File: src/rtl/led_sequencer.sv
// rtl/led_sequencer.sv - front-panel LED driver: rate bar, heartbeat, cylon sweep, modes, PWM
// Rate is gated per window, turned into a thermometer bar by a serial divider, then muxed per display mode.
module led_sequencer #(
  parameter int N_LEDS        = 16,
  parameter int BAR_WIDTH     = 12,
  parameter int BAR_STEP      = 20000,
  parameter int WINDOW_CYCLES = 40000000,
  parameter int INC_WIDTH     = 8,
  parameter int BLINK_BITS    = 20,
  parameter int CYLON_BITS    = 21,
  parameter int PWM_BITS      = 4,
  parameter int IDLE_WINDOWS  = 0
) (
  input  logic                          clock,
  input  logic                          reset,
  input  logic                          mmcm_locked,
  input  logic [1:0]                    mode_i,
  input  logic [PWM_BITS-1:0]           brightness_i,
  input  logic [INC_WIDTH-1:0]          increment_i,
  input  logic [N_LEDS-BAR_WIDTH-2:0]   status_i,
  output logic [31:0]                   rate_o,
  output logic [N_LEDS-1:0]             led_o
);

  localparam int WIN_W  = $clog2(WINDOW_CYCLES);
  localparam int N_W    = $clog2(BAR_WIDTH + 1);
  localparam int IDX_W  = (BAR_WIDTH > 1) ? $clog2(BAR_WIDTH) : 1;
  localparam int IDLE_W = (IDLE_WINDOWS > 0) ? $clog2(IDLE_WINDOWS + 1) : 1;
  localparam logic [WIN_W-1:0] WIN_LAST = WIN_W'(WINDOW_CYCLES - 1);
  localparam logic [IDX_W-1:0] IDX_LAST = IDX_W'(BAR_WIDTH - 1);

  typedef enum logic {IDLE, DIV} div_state_t;
  typedef enum logic [1:0] {LOCKWAIT, LOGIC, CYLON, OFF} disp_state_t;

  logic [WIN_W-1:0]      win_q, win_d;
  logic [31:0]           acc_q, acc_d;
  logic [31:0]           rate_q, rate_d;
  div_state_t            div_state_q, div_state_d;
  logic [31:0]           rem_q, rem_d;
  logic [N_W-1:0]        n_q, n_d;
  logic [BAR_WIDTH-1:0]  bar_q, bar_d;
  logic [BLINK_BITS-1:0] blink_q, blink_d;
  logic                  hb_q, hb_d;
  logic [CYLON_BITS-1:0] cyl_cnt_q, cyl_cnt_d;
  logic [IDX_W-1:0]      idx_q, idx_d;
  logic                  dir_up_q, dir_up_d;
  logic [PWM_BITS-1:0]   pwm_q, pwm_d;
  logic                  active_q, active_d;
  logic [IDLE_W-1:0]     idle_q, idle_d;
  disp_state_t           disp_q, disp_d;
  logic [N_LEDS-1:0]     led_q, led_d;

  logic [32:0]           sum_wide;
  logic [31:0]           sum_sat;
  logic                  win_close;
  logic [BAR_WIDTH-1:0]  cyl_pos;
  logic                  pwm_on;
  disp_state_t           mode_sel;
  logic [N_LEDS-1:0]     src;

  assign sum_wide  = {1'b0, acc_q} + {{(33-INC_WIDTH){1'b0}}, increment_i};
  assign sum_sat   = sum_wide[32] ? '1 : sum_wide[31:0];
  assign win_close = (win_q == WIN_LAST);
  assign pwm_on    = (&brightness_i) | (pwm_q < brightness_i);

  always_comb begin
    win_d  = win_q + 1'b1;
    acc_d  = sum_sat;
    rate_d = rate_q;
    if (win_close) begin
      win_d  = '0;
      acc_d  = '0;
      rate_d = sum_sat;
    end
  end

  // Divider restarts on every window close, so a stale division never publishes a bar.
  always_comb begin
    div_state_d = div_state_q;
    rem_d       = rem_q;
    n_d         = n_q;
    bar_d       = bar_q;
    if (win_close) begin
      rem_d       = sum_sat;
      n_d         = '0;
      div_state_d = DIV;
    end else if (div_state_q == DIV) begin
      if (rem_q >= 32'(BAR_STEP) && n_q < N_W'(BAR_WIDTH)) begin
        rem_d = rem_q - 32'(BAR_STEP);
        n_d   = n_q + 1'b1;
      end else begin
        for (int i = 0; i < BAR_WIDTH; i++) bar_d[i] = (i < int'(n_q));
        div_state_d = IDLE;
      end
    end
  end

  always_comb begin
    blink_d   = blink_q + 1'b1;
    hb_d      = (blink_q == '0) ? ~hb_q : hb_q;
    cyl_cnt_d = cyl_cnt_q + 1'b1;
    pwm_d     = pwm_q + 1'b1;
    idx_d     = idx_q;
    dir_up_d  = dir_up_q;
    if (cyl_cnt_q == '1) begin
      if (dir_up_q) begin
        if (idx_q == IDX_LAST) begin
          idx_d    = idx_q - 1'b1;
          dir_up_d = 1'b0;
        end else begin
          idx_d = idx_q + 1'b1;
        end
      end else begin
        if (idx_q == '0) begin
          idx_d    = idx_q + 1'b1;
          dir_up_d = 1'b1;
        end else begin
          idx_d = idx_q - 1'b1;
        end
      end
    end
    cyl_pos = '0;
    for (int i = 0; i < BAR_WIDTH; i++) cyl_pos[i] = (i == int'(idx_q));
  end

  // A new increment wins over an idle clear; the two cannot coincide in practice anyway.
  always_comb begin
    active_d = active_q;
    idle_d   = idle_q;
    if (IDLE_WINDOWS > 0 && win_close) begin
      if (sum_sat == '0) begin
        if (idle_q == IDLE_W'(IDLE_WINDOWS - 1)) begin
          active_d = 1'b0;
          idle_d   = '0;
        end else begin
          idle_d = idle_q + 1'b1;
        end
      end else begin
        idle_d = '0;
      end
    end
    if (increment_i != '0) active_d = 1'b1;
  end

  always_comb begin
    unique case (mode_i)
      2'd1:    mode_sel = LOGIC;
      2'd2:    mode_sel = CYLON;
      2'd3:    mode_sel = OFF;
      default: mode_sel = active_q ? CYLON : LOGIC;
    endcase
    disp_d = disp_q;
    if (!mmcm_locked) begin
      disp_d = LOCKWAIT;
    end else begin
      unique case (disp_q)
        LOCKWAIT: disp_d = mode_sel;
        default:  disp_d = mode_sel;
      endcase
    end

    // LEDs follow the next state so mode and lock changes show one cycle later.
    src = '0;
    src[N_LEDS-1:BAR_WIDTH+1] = status_i;
    src[BAR_WIDTH]            = hb_q;
    src[BAR_WIDTH-1:0]        = (disp_d == CYLON) ? cyl_pos : bar_q;
    unique case (disp_d)
      LOCKWAIT: led_d = {N_LEDS{hb_q}};
      OFF:      led_d = '0;
      default:  led_d = pwm_on ? src : '0;
    endcase
  end

  always_ff @(posedge clock) begin
    if (reset) begin
      win_q       <= '0;
      acc_q       <= '0;
      rate_q      <= '0;
      div_state_q <= IDLE;
      rem_q       <= '0;
      n_q         <= '0;
      bar_q       <= '0;
      blink_q     <= '0;
      hb_q        <= 1'b0;
      cyl_cnt_q   <= '0;
      idx_q       <= '0;
      dir_up_q    <= 1'b1;
      pwm_q       <= '0;
      active_q    <= 1'b0;
      idle_q      <= '0;
      disp_q      <= LOCKWAIT;
      led_q       <= '0;
    end else begin
      win_q       <= win_d;
      acc_q       <= acc_d;
      rate_q      <= rate_d;
      div_state_q <= div_state_d;
      rem_q       <= rem_d;
      n_q         <= n_d;
      bar_q       <= bar_d;
      blink_q     <= blink_d;
      hb_q        <= hb_d;
      cyl_cnt_q   <= cyl_cnt_d;
      idx_q       <= idx_d;
      dir_up_q    <= dir_up_d;
      pwm_q       <= pwm_d;
      active_q    <= active_d;
      idle_q      <= idle_d;
      disp_q      <= disp_d;
      led_q       <= led_d;
    end
  end

  assign rate_o = rate_q;
  assign led_o  = led_q;

endmodule

File: config.mk
export PLATFORM = ihp-sg13g2
export DESIGN_NAME = led_sequencer
export DESIGN_NICKNAME = d
export VERILOG_FILES = /design/src/rtl/led_sequencer.sv
export SDC_FILE = /design/constraint.sdc
export NUM_CORES = 1
export LEC_CHECK = 0
export BUFFER_PORTS_ARGS = -buffer_cell sg13g2_buf_4
export CAP_MARGIN = 20
export CORE_AREA = 18 18 286 315
export DETAILED_ROUTE_END_ITERATION = 12
export DIE_AREA = 0 0 304 333
export PLACE_DENSITY = 0.48
export SYNTH_ARGS = -nofsm -noshare
export SYNTH_HDL_FRONTEND = slang
export SYNTH_SLANG_ARGS = --single-unit
File: constraint.sdc
create_clock -name clock -period 3.35 [get_ports clock]
set_input_delay 0.67 -clock clock [delete_from_list [all_inputs] [get_ports clock]]
set_output_delay 0.67 -clock clock [all_outputs]
set_load 0.02 [all_outputs]
Word-level counts from Yosys, hierarchy flattened
Index checks and enable logic that the tools add are counted.
W data, S select, Z words.
{"block": "word_totals", "ff_bits": 207, "inputBits": 20, "out_inout_bits": 48, "word_cells": 94}
{"block": "classes", "addsub": 9, "order_cmp": 15, "n_eq_ne": 19, "mux": 19, "bitwise_logic": 4, "reduce_logical": 13}
{"cell": "$mux W32", "count": 4}
{"cell": "$add A32 B8 Y33", "count": 1}
{"cell": "$eq A4 B4 Y1 const A", "count": 8}
{"cell": "$ge A32 B15 Y1 const B", "count": 1}
{"cell": "$pmux W16 S2", "count": 1}
{"cell": "$sub A32 B15 Y32 const B", "count": 1}
{"cell": "$add A26 B1 Y26 const B", "count": 1}
{"cell": "$eq A26 B26 Y1 const B", "count": 1}
{"cell": "$add A21 B1 Y21 const B", "count": 1}
{"cell": "$eq A21 B21 Y1 const B", "count": 1}
{"cell": "$add A20 B1 Y20 const B", "count": 1}
{"cell": "$logic_not A20 Y1", "count": 1}
{"cell": "$lt A3 B4 Y1 const A", "count": 4}
{"cell": "$lt A4 B4 Y1 const A", "count": 4}
{"cell": "$mux W16", "count": 1}
{"cell": "$add A4 B1 Y4 const B", "count": 3}
{"cell": "$mux W12", "count": 1}
{"cell": "$mux W4", "count": 3}
{"cell": "$eq A2 B2 Y1 const B", "count": 4}
{"cell": "$eq A3 B4 Y1 const A", "count": 2}
{"cell": "$logic_not A4 Y1", "count": 2}
{"cell": "$lt A1 B4 Y1 const A", "count": 2}
{"cell": "$lt A2 B4 Y1 const A", "count": 2}
{"cell": "$reduce_bool A8 Y1", "count": 1}
{"cell": "18 further kinds", "count": 28}

Longest topological paths before layout
Gate-level depths: netlist of the first run.
{"block": "logic_depth", "word_depth": 7, "mapped_depth": 12, "ltp_nobuf": 7}

Worst setup path before layout of the first run
Ideal clock, no wire load.
{"block": "synth_path", "kind": "input-to-reg", "from": "input port increment_i[0]", "to": "register rem_q[22]", "t_arrival_ns": 1.860, "slack_ns": 1.352, "path_stages": 12, "path_buffers": 5, "path_cell_list": "buf_4 -> a21o_1 -> a21oi_1 -> a221oi_1 -> nand2b_1 -> buf_4 -> and3_1 -> buf_8 -> nor2_2 -> buf_8 -> buf_16 -> a221oi_1"}
{"block": "synth_via", "elab_chain_cells": 3}
{"item": "start, declared", "line_no": "19", "source": "input logic [INC_WIDTH-1:0] increment_i,"}
{"item": "$add A32 B8 Y33", "line_no": "61", "source": "assign sum_wide = {1'b0, acc_q} + {{(33-INC_WIDTH){1'b0}}, increment_i};"}
{"item": "$mux W32", "line_no": "62", "source": "assign sum_sat = sum_wide[32] ? '1 : sum_wide[31:0];"}
{"item": "$mux W32", "line_no": "83", "source": "if (win_close) begin"}
{"item": "end signal, assigned", "line_no": "198", "source": "rem_q <= rem_d;"}
{"item": "end, declared", "line_no": "39", "source": "logic [31:0] rem_q, rem_d;"}
No other way between the ends.
A chain may end at the register's enable or synchronous reset.

Worst setup path in the final report of the first run
{"block": "layout_path", "from": "input port increment_i[6]", "to": "register rem_q[20]"}
Same word-level chain as after synthesis.

==> results of run 1 <==
worst max-delay path, cell delays in order:
cell and delay, ps:
buf_4 70, nor2_1 130, o21ai_1 130, a221oi_1 200, nor2b_1 340, buf_1 240, buf_1 160, nor4_1 80
xnor2_1 140, a221oi_1 140
stage by stage:
stage / cell area (um2) / total power [W] / setup WS (ps) / std cells
2_1_floorplan: 20900 / 0.00370 / 1350 / 1354
3_3_place_gp: 21400 / 0.00381 / 882 / 1397
3_5_place_dp: 21400 / 0.00381 / 898 / 1397
4_1_cts: 23000 / 0.00606 / 1180 / 1431
5_1_grt: 23000 / 0.00620 / 992 / 1431
6_report: 23000 / 0.00601 / 1150 / 1431
flip-flops by register name, indices dropped and copies added (netlist names), 12 cells and up:
name	count
cyl_cnt_q	21
rem_q	27
blink_q	20
rate_o	32
win_q	26
acc_q	32
bar_q	12
led_o	16
final cells by class:
class / count / area, um2
clock buffer: 34 / 1540
fill: 5269 / 55800
inverter: 25 / 136
multi-input combinational: 824 / 8420
sequential: 202 / 9900
tie: 202 / 1470
timing repair buffer: 144 / 1530
metal layers:
metal / vias to the layer above / wire, um
Metal5: - / 0
Metal4: 0 / 423
Metal3: 76 / 16000
Metal2: 3677 / 19500
Metal1: 4490 / -
kinds of logic after synthesis:
logic type,share of synthesized area (%)
AO/OA/AOI/OAI,11.0
flip-flops,50.8
multiplexers,0.652
other,0.0373
XOR/XNOR,8.79
AND/OR/NAND/NOR,22.8
buffers and inverters,5.95
where the power goes:
part           switching, W  internal, W
logic              0.000264     0.000132
registers         0.0000424      0.00335
clock network      0.000746      0.00148
worst max path at each step:
stage / startpoint / to / slack, ps / depth (start not counted)
3_5_place_dp: increment_i[0] / rem_q[22]$_SDFFE_PP0P_ / 900 / 10
4_1_cts: rem_q[7]$_SDFFE_PP0P_ / rem_q[22]$_SDFFE_PP0P_ / 1180 / 7
6_report: increment_i[6] / rem_q[20]$_SDFFE_PP0P_ / 1150 / 10
3_3_place_gp: increment_i[0] / acc_q[21]$_SDFF_PP0_ / 880 / 10
2_1_floorplan: increment_i[0] / rem_q[22]$_SDFFE_PP0P_ / 1350 / 12
5_1_grt: increment_i[0] / acc_q[21]$_SDFF_PP0_ / 990 / 10
cells in the final DEF (no fill, tap or decap):
| master | n |
|---|---|
| nor4_1 | 35 |
| nor3_1 | 35 |
| nor2_1 | 123 |
| o21ai_1 | 86 |
| nor4_2 | 3 |
| and3_1 | 16 |
| a22oi_1 | 3 |
| mux2_1 | 7 |
| or3_1 | 8 |
| or4_1 | 4 |
| and4_1 | 23 |
| and2_1 | 27 |
| a221oi_1 | 24 |
| nand4_1 | 25 |
| nand3b_1 | 3 |
| buf_1 | 77 |
| xnor2_1 | 66 |
| nand2_1 | 77 |
| a21o_1 | 14 |
| dfrbpq_1 | 202 |
| or2_1 | 19 |
| nor3_2 | 2 |
| nand3_1 | 50 |
| a21oi_1 | 88 |
| nand2b_1 | 12 |
| inv_1 | 25 |
| tiehi | 202 |
| buf_4 | 67 |
| xor2_1 | 52 |
| buf_16 | 34 |
| nor2_2 | 4 |
| nor2b_1 | 18 |
==> key figures, run 1 <==
Clock tree
  – Post-CTS setup buffer count: 0
  – Post-CTS Hold Fix Bufs: 0
  – Clock-pin slew on the worst setup and hold paths: 20 ps
  – Clk Latency, worst-skew pair: 250 ps
  – H-tree depth: 2
  – Max Root-Sink Buffers: 3
  – Clock tree sinks: 202
  – Clock Root Buffer: buf_16
  – Cts bufs inserted: 31
  – CTS resizes: 0
  – CTS tree: built

Synth
  – Top post-synthesis cells by area: dfrbpq_1 (51%), xnor2_1 (4.9%), nor2_1 (4.6%)
  – Seq/Total Area, Yosys: 50.8%
  – Share of Yosys cell area claimed by the top area cell type: 50.8%
  – Top-count cell post-synth: dfrbpq_1
  – Leading area contributor after synthesis: dfrbpq_1
  – Register bit total from synthesis: 202
  – Yosys cell types: 34
  – Yosys warning count: 1
  – Mapped Avg Cell Area: 16.9 um2
  – Post-Synthesis Cell Area: 19,500 um2
  – Cells after Synth: 1,153
  – Top cells by count, synth: dfrbpq_1 (202), nor2_1 (123), a21oi_1 (88), o21ai_1 (86), nand2_1 (77)
  – Top_reg_cell synth: dfrbpq_1

STA
  – Period utilization: 65.8%
  – Fin Setup TNS: 0 ps
  – Max-fanout violation count: 0
  – Clock Skew: 6.64 ps
  – Final hold slack: 286 ps
  – Final Max Tran Viols: 0
  – Rel. slew slack: 77.7%
  – Unrepaired setup endpoints after global routing: false
  – Final setup viols: 0
  – Hold Fails Final Rpt: 0
  – Fmax: 454 MHz
  – Measured slew at the worst slew-check pin: 559 ps
  – Fin crit period: 2200 ps

Finish
  – Share of cells above drive strength 1: 7.69%
  – # diodes: 0
  – Final nets: 1,450
  – Layout area overhead: 18.0%
  – Final core occ: 29.2%

Global routing
  – Metal3 usage: 7.51%
  – First-pass GRT wire length: 56,200 um
  – Largest net degree at the start of global routing: 9
  – Gr usage total: 4.63%
  – Vias in the first global route: 8,553
  – Initial antenna violation count: 0
  – Metal4 global-route usage: 0%
  – Metal2 usage in global routing: 11.4%
  – Gr busiest metal: Metal2
  – Total gr overflow: 0

Placement
  – HPWL Detailed: 27,800 um
  – Routability cong.: 0.480
  – Port buffer count: 67

Floorplanning
  – IO Count: 68
  – Initial Utilization: 24.7%
  – Core ar.: 78,800 um2
  – Die height: 333 um
  – Die ar.: 101,000 um2
  – Well Taps: 0
  – FP Rows: 78
  – Die Wd: 304 um

Pwr
  – Worst VDD drop: 4.03 mV
  – Leak: 3590 nW
  – Cell Pwr Density: 261 nW/um2

Setup path
  – R2R cell count: 7
  – Crit end category: flop
  – CP Data Arrival Time: 2310 ps
  – Setup CP Type: input pin to flop
  – Critical Path RT: 3460 ps
  – Reg2reg end: rem_q[22]$_SDFFE_PP0P_
  – CP max FO: 8
  – R2R setup slack: 1230 ps
  – Origin of the critical flop-to-flop path: rem_q[6]$_SDFFE_PP0P_
  – Crit path launch type: input pin

Drt
  – Post-DRT Antenna Nets: 0
  – DRT Pass-1 Iters: 4
  – DR iter-0 viols: 383
  – Routed WL: 35,900 um
  – Per-cell routed wire length: 25.1 um
  – DRC: 0
  – Avg Vias per Cell: 5.76
  – Via count: 8,243

Min path
  – WHS Path Cells: 2
  – Endpoint, Worst Hold: rate_o[23]$_SDFFE_PP0P_
  – Min-delay worst type: flop to flop
  – HP Start: rate_o[23]$_SDFFE_PP0P_

Run
  – Max-cap viol count: 0

Run status
  – Outcome: finished, final reports clean
Note: power is estimated with default switching activity, not from simulation.
==> run 2: changes to the inputs <==
==> constraint.sdc (replaced) <==
create_clock -name clock -period 2.15 [get_ports clock]
set_input_delay 0.43 -clock clock [delete_from_list [all_inputs] [get_ports clock]]
set_output_delay 0.43 -clock clock [all_outputs]
set_load 0.02 [all_outputs]
==> key figures, run 2 (synthesis gave the netlist of run 1 again) <==
Pwr
  – Cell Pwr Density: 404 nW/um2 (+54%)
  – Worst VDD drop: 11.5 mV (+190%)
  – Leak: 3580 nW (-0.31%)
  – Tot Pwr: 0.00938 W (+56%)

STA
  – Unrepaired setup endpoints after global routing: false
  – Fin crit period: 1840 ps
  – Fin Setup TNS: 0 ps (unchanged)
  – Measured slew at the worst slew-check pin: 430 ps (-130 ps)
  – Final Max Tran Viols: 0 (unchanged)
  – Final hold slack: 295 ps (+8.56 ps)
  – Hold Fails Final Rpt: 0 (unchanged)
  – Period utilization: 85.6%
  – Rel. slew slack: 82.9% (+5.2 points)
  – Final setup viols: 0 (unchanged)
  – Max-fanout violation count: 0 (unchanged)
  – Fmax: 544 MHz
  – Clock Skew: 9.04 ps (+2.40 ps)

Setup path
  – WP buf/inv: 0 (-3)
  – CP Data Arrival Time: 1950 ps (-360 ps)
  – Max incr delay on CP: 310 ps (-30 ps)
  – R2R cell count: 7 (unchanged)
  – Levels on crit path: 7 (-3)
  – Crit path launch type: flop
  – Critical Path RT: 2260 ps (-1200 ps)
  – Setup CP Type: flop to flop
  – Critical path's top delay family: simple AND/OR/NAND/NOR gates
  – CP max FO: 7 (-1)
  – Cell repeated most along the worst path: nand3_1
  – Slowest cell on crit path: nand3_1
  – Crit end category: flop
  – Worst-path cell chain: and4_1 > nand3_1 > nor2_1 > nand3_1 > nor4_1 > xnor2_1 > a221oi_1

Finish
  – Layout area overhead: 19.3%
  – Final nets: 1,478 (+1.9%)
  – # diodes: 0 (unchanged)
  – Share of cells above drive strength 1: 8.36% (+0.67 points)
  – Most frequent cells in the layout: dfrbpq_1 (202), tiehi (202), nor2_1 (123), buf_1 (93), a21oi_1 (88)
  – Post-Layout Cell Count: 1,459 (+2.0%)

Drt
  – DR iter-0 viols: 307 (-20%)
  – WL Metal4: 735 um (+74%)
  – DRT Pass-1 Iters: 4 (unchanged)
  – Avg Vias per Cell: 5.73 (-0.54%)
  – Metal2 wire length: 19,100 um (-2.2%)
  – Post-DRT Antenna Nets: 0 (unchanged)
  – Metal3 wire len: 16,400 um (+2.3%)
  – Per-cell routed wire length: 24.8 um (-1.2%)
  – Routed WL: 36,200 um (+0.71%)
  – DRC: 0 (unchanged)
  – Via count: 8,359 (+1.4%)

Clock tree
  – Clock Root Buffer: buf_16
  – CTS resizes: 0 (unchanged)
  – Clock-pin slew on the worst setup and hold paths: 30 ps (about the same)
  – Clock tree sinks: 202 (unchanged)
  – H-tree depth: 2 (unchanged)
  – CTS tree: built
  – Post-CTS setup buffer count: 0 (unchanged)
  – Clk Latency, worst-skew pair: 260 ps (about the same)
  – Cts bufs inserted: 31 (unchanged)
  – Max Root-Sink Buffers: 3 (unchanged)
  – Post-CTS Hold Fix Bufs: 0 (unchanged)

Floorplanning
  – Core ar.: 78,800 um2 (unchanged)
  – Die Wd: 304 um (unchanged)
  – Initial Utilization: 24.7% (unchanged)
  – Die ar.: 101,000 um2 (unchanged)
  – IO Count: 68 (unchanged)
  – FP Rows: 78 (unchanged)
  – Well Taps: 0 (unchanged)
  – Die height: 333 um (unchanged)

Global routing
  – Vias in the first global route: 8,677 (+1.4%)
  – Total gr overflow: 0 (unchanged)
  – First-pass GRT wire length: 57,000 um (+1.3%)
  – Gr usage total: 4.69% (+0.056 points)
  – Largest net degree at the start of global routing: 9 (unchanged)
  – Initial antenna violation count: 0 (unchanged)

Placement
  – Port buffer count: 67 (unchanged)
  – HPWL Detailed: 28,200 um (+1.5%)
  – Routability cong.: 0.478 (-0.50%)
  – Placed cell count: 1,425 (+2.0%)

Run status
  – Outcome: finished, final reports clean

Min path
  – WHS Path Cells: 2 (unchanged)
  – Min-delay worst type: flop to flop

Run
  – Max-cap viol count: 0 (unchanged)
run 2: final timing paths:
| check | to | slack, ps | from |
|---|---|---|---|
| worst max-delay path | rem_q[22]$_SDFFE_PP0P_ | 310 | acc_q[10]$_SDFF_PP0_ |
| worst min-delay path | bar_q[0]$_SDFFE_PP0P_ | 290 | bar_q[0]$_SDFFE_PP0P_ |
| worst max register to register | rem_q[22]$_SDFFE_PP0P_ | 310 | acc_q[10]$_SDFF_PP0_ |
| worst min register to register | bar_q[0]$_SDFFE_PP0P_ | 290 | bar_q[0]$_SDFFE_PP0P_ |
run 2: layer usage:
metal   part of all wire [%]  GRT usage [%]  up-vias
Metal5                 0.014              0        -
Metal4                   2.0              0        2
Metal3                    45           7.66       95
Metal2                    53           11.5     3712
Metal1                     -              -     4550
run 2: final cells by class:
type / instances / area (um2)
Timing Repair Buffer: 172 / 1780
Multi-Input combinational cell: 824 / 8420
Tie cell: 202 / 1470
Sequential cell: 202 / 9900
Inverter: 25 / 136
Clock buffer: 34 / 1540
Fill cell: 5258 / 55600
run 2: stage by stage:
step | cell area, um2 | setup slack (ps) | util (%)
2_1_floorplan | 20900 | 392 | -
3_3_place_gp | 21700 | 106 | 27.5
3_5_place_dp | 21700 | 67.1 | 27.5
4_1_cts | 23200 | 321 | 29.5
5_1_grt | 23200 | 133 | 29.5
6_report | 23200 | 310 | 29.5
run 2: report_power, final:
part           total (W)  switching, W  internal, W
clock            0.00345       0.00115      0.00230
sequential       0.00528     0.0000642      0.00521
combinational   0.000652      0.000407     0.000244
run 2: worst min-delay path: stages (launching register included):
cell and delay (ps):
dfrbpq_1 180, nand2_1 30, a21oi_1 50
